## src/rtl/svm_decision_unit.sv

```systemverilog
// -----------------------------------------------------------------------------
// svm_decision_unit
//   Final stage of the SVM classifier. Each accepted beat carries the kernel
//   value for one (test instance, support vector) pair. The beat is multiplied
//   by that support vector's signed coefficient (alpha_i*y_i), the products of
//   NUM_SV consecutive beats are summed, and the bias is added. The result is
//   one signed decision score and one class label per test instance.
//
// Ports
//   clk, rst     clock; synchronous active-high reset
//   in_valid     in_dot holds a beat this cycle
//   in_ready     beat accepted when in_valid && in_ready
//   in_dot       signed kernel / dot-product beat (ACCUM_SIZE)
//   coef_we      coefficient/bias table write strobe
//   coef_addr    0..NUM_SV-1 = coefficients, NUM_SV = bias; larger is ignored
//   coef_data    signed value written (DATA_SIZE)
//   out_valid    result register holds an unconsumed result
//   out_ready    consumer takes the result when out_valid && out_ready
//   out_score    signed sum(coef_i*k_i) + bias (SCORE_SIZE, wraps)
//   out_label    1 when out_score >= 0
//   out_idx      instance index of this result (wraps after NUM_INST-1)
//   out_last     out_idx == NUM_INST-1
//
// Configuration
//   POLY2_KERNEL_EN  when defined, a registered stage ahead of the multiplier
//                    forms k = (in_dot + 1)^2 truncated to ACCUM_SIZE bits.
//                    Otherwise k = in_dot.
//
// The coefficient table has no reset; it is loaded through the write port.
// -----------------------------------------------------------------------------
module svm_decision_unit #(
  parameter int DATA_SIZE  = 25,
  parameter int ACCUM_SIZE = 48,
  parameter int SCORE_SIZE = 80,
  parameter int NUM_SV     = 3,
  parameter int NUM_INST   = 2
) (
  input  logic                                          clk,
  input  logic                                          rst,
  input  logic                                          in_valid,
  output logic                                          in_ready,
  input  logic [ACCUM_SIZE-1:0]                         in_dot,
  input  logic                                          coef_we,
  input  logic [$clog2(NUM_SV+1)-1:0]                   coef_addr,
  input  logic [DATA_SIZE-1:0]                          coef_data,
  output logic                                          out_valid,
  input  logic                                          out_ready,
  output logic [SCORE_SIZE-1:0]                         out_score,
  output logic                                          out_label,
  output logic [((NUM_INST > 1) ? $clog2(NUM_INST) : 1)-1:0] out_idx,
  output logic                                          out_last
);

  localparam int ADDR_W = $clog2(NUM_SV + 1);
  localparam int SV_W   = (NUM_SV > 1) ? $clog2(NUM_SV) : 1;
  localparam int IDX_W  = (NUM_INST > 1) ? $clog2(NUM_INST) : 1;

  localparam logic [SV_W-1:0]   SV_LAST   = SV_W'(NUM_SV - 1);
  localparam logic [IDX_W-1:0]  IDX_LAST  = IDX_W'(NUM_INST - 1);
  localparam logic [ADDR_W-1:0] BIAS_ADDR = ADDR_W'(NUM_SV);

  logic [DATA_SIZE-1:0]  r_coef [NUM_SV+1];

  logic [SV_W-1:0]       r_sv_cnt;
  logic [SCORE_SIZE-1:0] r_acc;
  logic                  r_p_valid;
  logic                  r_p_last;
  logic [SCORE_SIZE-1:0] r_p_prod;
  logic                  r_out_valid;
  logic [SCORE_SIZE-1:0] r_out_score;
  logic                  r_out_label;
  logic [IDX_W-1:0]      r_out_idx;
  logic                  r_out_last;
  logic [IDX_W-1:0]      r_next_idx;

  logic                  w_advance;
  logic                  w_accept;
  logic [DATA_SIZE-1:0]  w_coef_sel;
  logic                  w_last_sel;
  logic                  w_pin_valid;
  logic [ACCUM_SIZE-1:0] w_pin_k;
  logic [DATA_SIZE-1:0]  w_pin_coef;
  logic                  w_pin_last;
  logic [SCORE_SIZE-1:0] w_k_ext;
  logic [SCORE_SIZE-1:0] w_c_ext;
  logic [SCORE_SIZE-1:0] w_prod;
  logic [SCORE_SIZE-1:0] w_bias_ext;
  logic [SCORE_SIZE-1:0] w_sum;
  logic [SCORE_SIZE-1:0] w_score;

  // A result waiting on the consumer freezes every stage, input included.
  assign w_advance = !(r_out_valid && !out_ready);
  assign w_accept  = in_valid && w_advance;
  assign in_ready  = w_advance;

  // The coefficient is selected at accept time, so a same-cycle table write
  // is only seen by later beats.
  assign w_coef_sel = r_coef[r_sv_cnt];
  assign w_last_sel = (r_sv_cnt == SV_LAST);

  always_ff @(posedge clk) begin
    if (coef_we && (coef_addr <= BIAS_ADDR)) begin
      r_coef[coef_addr] <= coef_data;
    end
  end

`ifdef POLY2_KERNEL_EN
  logic                  r_k_valid;
  logic [ACCUM_SIZE-1:0] r_k_val;
  logic [DATA_SIZE-1:0]  r_k_coef;
  logic                  r_k_last;
  logic [ACCUM_SIZE-1:0] w_dot_p1;
  logic [ACCUM_SIZE-1:0] w_k_sq;

  // Low ACCUM_SIZE bits of the square depend only on the low bits of
  // (in_dot + 1), so wrapping the increment is harmless.
  assign w_dot_p1 = in_dot + ACCUM_SIZE'(1);
  assign w_k_sq   = w_dot_p1 * w_dot_p1;

  always_ff @(posedge clk) begin
    if (rst) begin
      r_k_valid <= 1'b0;
      r_k_val   <= '0;
      r_k_coef  <= '0;
      r_k_last  <= 1'b0;
    end else if (w_advance) begin
      r_k_valid <= w_accept;
      if (w_accept) begin
        r_k_val  <= w_k_sq;
        r_k_coef <= w_coef_sel;
        r_k_last <= w_last_sel;
      end
    end
  end

  assign w_pin_valid = r_k_valid;
  assign w_pin_k     = r_k_val;
  assign w_pin_coef  = r_k_coef;
  assign w_pin_last  = r_k_last;
`else
  assign w_pin_valid = w_accept;
  assign w_pin_k     = in_dot;
  assign w_pin_coef  = w_coef_sel;
  assign w_pin_last  = w_last_sel;
`endif

  assign w_k_ext    = {{(SCORE_SIZE-ACCUM_SIZE){w_pin_k[ACCUM_SIZE-1]}}, w_pin_k};
  assign w_c_ext    = {{(SCORE_SIZE-DATA_SIZE){w_pin_coef[DATA_SIZE-1]}}, w_pin_coef};
  assign w_prod     = w_k_ext * w_c_ext;
  assign w_bias_ext = {{(SCORE_SIZE-DATA_SIZE){r_coef[NUM_SV][DATA_SIZE-1]}}, r_coef[NUM_SV]};
  assign w_sum      = r_acc + r_p_prod;
  assign w_score    = w_sum + w_bias_ext;

  always_ff @(posedge clk) begin
    if (rst) begin
      r_sv_cnt    <= '0;
      r_acc       <= '0;
      r_p_valid   <= 1'b0;
      r_p_last    <= 1'b0;
      r_p_prod    <= '0;
      r_out_valid <= 1'b0;
      r_out_score <= '0;
      r_out_label <= 1'b0;
      r_out_idx   <= '0;
      r_out_last  <= 1'b0;
      r_next_idx  <= '0;
    end else if (w_advance) begin
      if (w_accept) begin
        r_sv_cnt <= (r_sv_cnt == SV_LAST) ? '0 : r_sv_cnt + 1'b1;
      end
      r_p_valid <= w_pin_valid;
      if (w_pin_valid) begin
        r_p_prod <= w_prod;
        r_p_last <= w_pin_last;
      end
      // Advancing with out_valid high implies out_ready, so the old result is
      // consumed here; it is replaced only if a new one lands this edge.
      r_out_valid <= r_p_valid && r_p_last;
      if (r_p_valid) begin
        if (r_p_last) begin
          r_out_score <= w_score;
          r_out_label <= ~w_score[SCORE_SIZE-1];
          r_out_idx   <= r_next_idx;
          r_out_last  <= (r_next_idx == IDX_LAST);
          r_next_idx  <= (r_next_idx == IDX_LAST) ? '0 : r_next_idx + 1'b1;
          r_acc       <= '0;
        end else begin
          r_acc <= w_sum;
        end
      end
    end
  end

  assign out_valid = r_out_valid;
  assign out_score = r_out_score;
  assign out_label = r_out_label;
  assign out_idx   = r_out_idx;
  assign out_last  = r_out_last;

endmodule
```

## config.mk

```make
export PLATFORM = ihp-sg13g2
export DESIGN_NAME = svm_decision_unit
export DESIGN_NICKNAME = d
export VERILOG_FILES = /design/src/rtl/svm_decision_unit.sv
export SDC_FILE = /design/constraint.sdc
export NUM_CORES = 2
export LEC_CHECK = 0
export BUFFER_PORTS_ARGS = -buffer_cell sg13g2_buf_2
export CORE_MARGIN = 22
export CORE_UTILIZATION = 55
export DETAILED_ROUTE_END_ITERATION = 10
export PLACE_DENSITY = 0.72
export REMOVE_ABC_BUFFERS = 1
export SLEW_MARGIN = 20
export SYNTH_ARGS = -nofsm -noshare
export SYNTH_HDL_FRONTEND = slang
export SYNTH_SLANG_ARGS = --single-unit
```

## constraint.sdc

```tcl
create_clock -name clk -period 17.1 [get_ports clk]
set_clock_uncertainty 0.1 [all_clocks]
set_input_delay 0.855 -clock clk [delete_from_list [all_inputs] [get_ports clk]]
set_output_delay 0.855 -clock clk [all_outputs]
set_load 0.03 [all_outputs]
```

==> impl_metrics.toml <==
[status]
status = "completed"

[cts]
holdBufCountCts = 0
post-cts-setup-buffers = 0
cts_buffer_depth = 3
clk_latency_ns = 0.30
clk_pin_slew_ns = 0.03
cts_made_buffers = 52
htree_levels = 3
cts-root-buf = "buf_16"
ctsResizeCount = 0
clock-sinks = 343
cts_tree = "built"

[yosys]
ys_ff_latch = 343
synth_top_cells_by_count = "2038 x nand2_1, 1881 x xnor2_1, 1356 x buf_1, 1130 x nor2_1, 1096 x o21ai_1"
synth_cell_types = 41
synth_warnings = 1
ys_seq_area_share_pct = 11.7
yosys-top-cells-area = "xnor2_1 19%, dfrbpq_1 12%, nand2_1 10%"
synthFlopType = "dfrbpq_1"
synth_top_cell_area_share_pct = 18.9
synthCells = 13000
syn_area_sq_um = 144000
synth.avg_cell_area_sq_um = 11.1
synthMostInstantiatedCell = "nand2_1"
synth_top_cell_by_area = "xnor2_1"

[floorplan]
rows = 135
start_util_pct = 55.2
die_x_um = 556
num_io_pins = 165
tapCellCount = 0
fp.dieArea_sq_um = 309000
die_h_um = 556
coreArea_sq_um = 261000

[setup_path]
startpoint_type = "register"
cp.required_ns = 17.15
crit_top_cell = "buf_1"
slowest_delay_ns = 0.36
crit_type = "reg -> reg"
critical_path_arrival_ns = 8.88
cp_slowest_cell = "buf_1"
cp-end-kind = "register"
crit_fanout = 8

[global_route]
grt_pass1_vias = 75700
grt_max_degree = 9
globalRouteOverflowTotal = 0
grt_first_pass_wirelength_mm = 533
grt_usage_pct = 14.3
antenna_found_initial = 3

[sta]
worst_pin_slew_ns = 0.743
max-slew-margin-rel_pct = 70.4
max_freq_mhz = 113
finalHoldViolations = 0
setup_viol = 0
worst_slack_ns = 8.27
drv_fanout = 0
fin_crit_ns = 8.83
maxSlewViolCount = 0
setup_tns_ns = 0
rsz0062_at_grt = "false"
period_share_pct = 51.6

[drt]
ant_nets = 0
first_pass_iters = 5
drt_iter0_markers = 6347
via_per_inst = 6.61
drc_errors = 0
post_drt_wl_per_cell_um = 28.8
vias = 82300
wl_mm = 358

[min_path]
hold_path_class = "reg -> reg"

[cells_and_area]
syn_to_final_growth_pct = -2.68
nFillCells = 15700
finalNetCount = 12500
drive_gt1_share_pct = 2.03

[place]
preCtsSetupSlack_ns = 8.48
dp_hpwl_mm = 307
io_buffer_count = 164
gp_congestion = 0.598

[flow_run]
max_cap_viol_count = 0
-- worst paths after layout --
check	startpoint	end	slack [ns]	depth (start not counted)
max	register	r_p_prod[78]$_SDFFE_PP0P_	8.27	45
min	out_score[78]$_SDFFE_PP0P_	out_score[78]$_SDFFE_PP0P_	0.19	2
max reg2reg	register	r_p_prod[78]$_SDFFE_PP0P_	8.27	45
min reg2reg	out_score[78]$_SDFFE_PP0P_	out_score[78]$_SDFFE_PP0P_	0.19	2
-- per-stage QoR --
| stage | cells | util, % | hold WS, ns | cell area [sq um] |
|---|---|---|---|---|
| floorplan | 11600 | - | 0.176 | 132000 |
| global placement | 12400 | 52.7 | 0.181 | 138000 |
| detailed placement | 12400 | 52.7 | 0.185 | 138000 |
| CTS | 12500 | 53.7 | 0.192 | 140000 |
| global route | 12500 | 53.7 | 0.208 | 140000 |
| finish | 12500 | 53.7 | 0.190 | 140000 |
-- routing by layer --
layer	wire (um)	track usage, %
Metal2	162000	33.5
Metal3	157000	23.0
Metal4	35500	1.52
Metal5	3880	0.386
-- cells in the final DEF (no fill, tap or decap), types with 33 or more instances in the layout --
cell      Yosys  final
mux2_1      169    169
a22oi_1     467    467
nor2b_1     200    200
dfrbpq_1    343    343
tiehi         1    343
xnor2_1    1881   1881
a21o_1      284    284
and3_1       56     56
nand2_1    2038   2038
buf_16        4     57
buf_2       196    164
nor2_1     1130   1130
xor2_1      770    770
nand4_1      90     90
and2_1      397    397
nor3_1      173    173
or2_1       317    317
inv_1       333    334
nand3_1     142    142
o21ai_1    1096   1096
and4_1       38     38
nor4_1       33     33
or3_1        47     47
nand2b_1    265    265
buf_1      1356    627
a21oi_1     819    819
a221oi_1     77     77
-- layout make-up --
cell class              count  area [sq um]  area share [%]
repair buffers            791          6040            4.30
multi-input cells       10600        111000            78.8
clock buffers              57          2590            1.84
tie cells                 343          2490            1.77
clock inverters             1          5.44         0.00388
inverters                 333          1810            1.29
flip-flops and latches    343         16800            12.0
diodes                      1          5.44         0.00388
-- critical path, delay by kind of cell (launching register included) --
| kind | cells | cell delay, ns |
|---|---|---|
| AO/OA/AOI/OAI | 14 | 2.10 |
| XOR/XNOR | 11 | 1.90 |
| buffers and inverters | 10 | 2.74 |
| flip-flops | 1 | 0.29 |
| multiplexers | 1 | 0.26 |
| AND/OR/NAND/NOR | 9 | 1.28 |
-- kinds of logic (layout without fill, tap and decap cells) --
group / count (synthesis) / after routing / share of synthesized area (%)
buffers and inverters: 2068 / 1182 / 11.7
AOI/OAI and AO/OA: 2757 / 2757 / 19.0
DFF: 343 / 343 / 11.7
and+or+nand+nor: 4973 / 4973 / 28.0
xor gates and xnor gates: 2651 / 2651 / 26.7
other: 1 / 344 / 0.00504
muxes: 205 / 205 / 2.98
-- registers in the layout, summed over array words and instances (netlist names), named ones only --
| register | cells |
|---|---|
| out_label | 1 |
| out_last | 1 |
| out_score | 80 |
| out_valid | 1 |
| r_acc | 80 |
| r_coef | 100 |
| r_next_idx | 1 |
| r_p_last | 1 |
| r_p_prod | 73 |
| r_p_valid | 1 |
| r_sv_cnt | 2 |
Power is not shown: default switching activity piles up to over one toggle a cycle in this logic, so the estimate is an artifact.
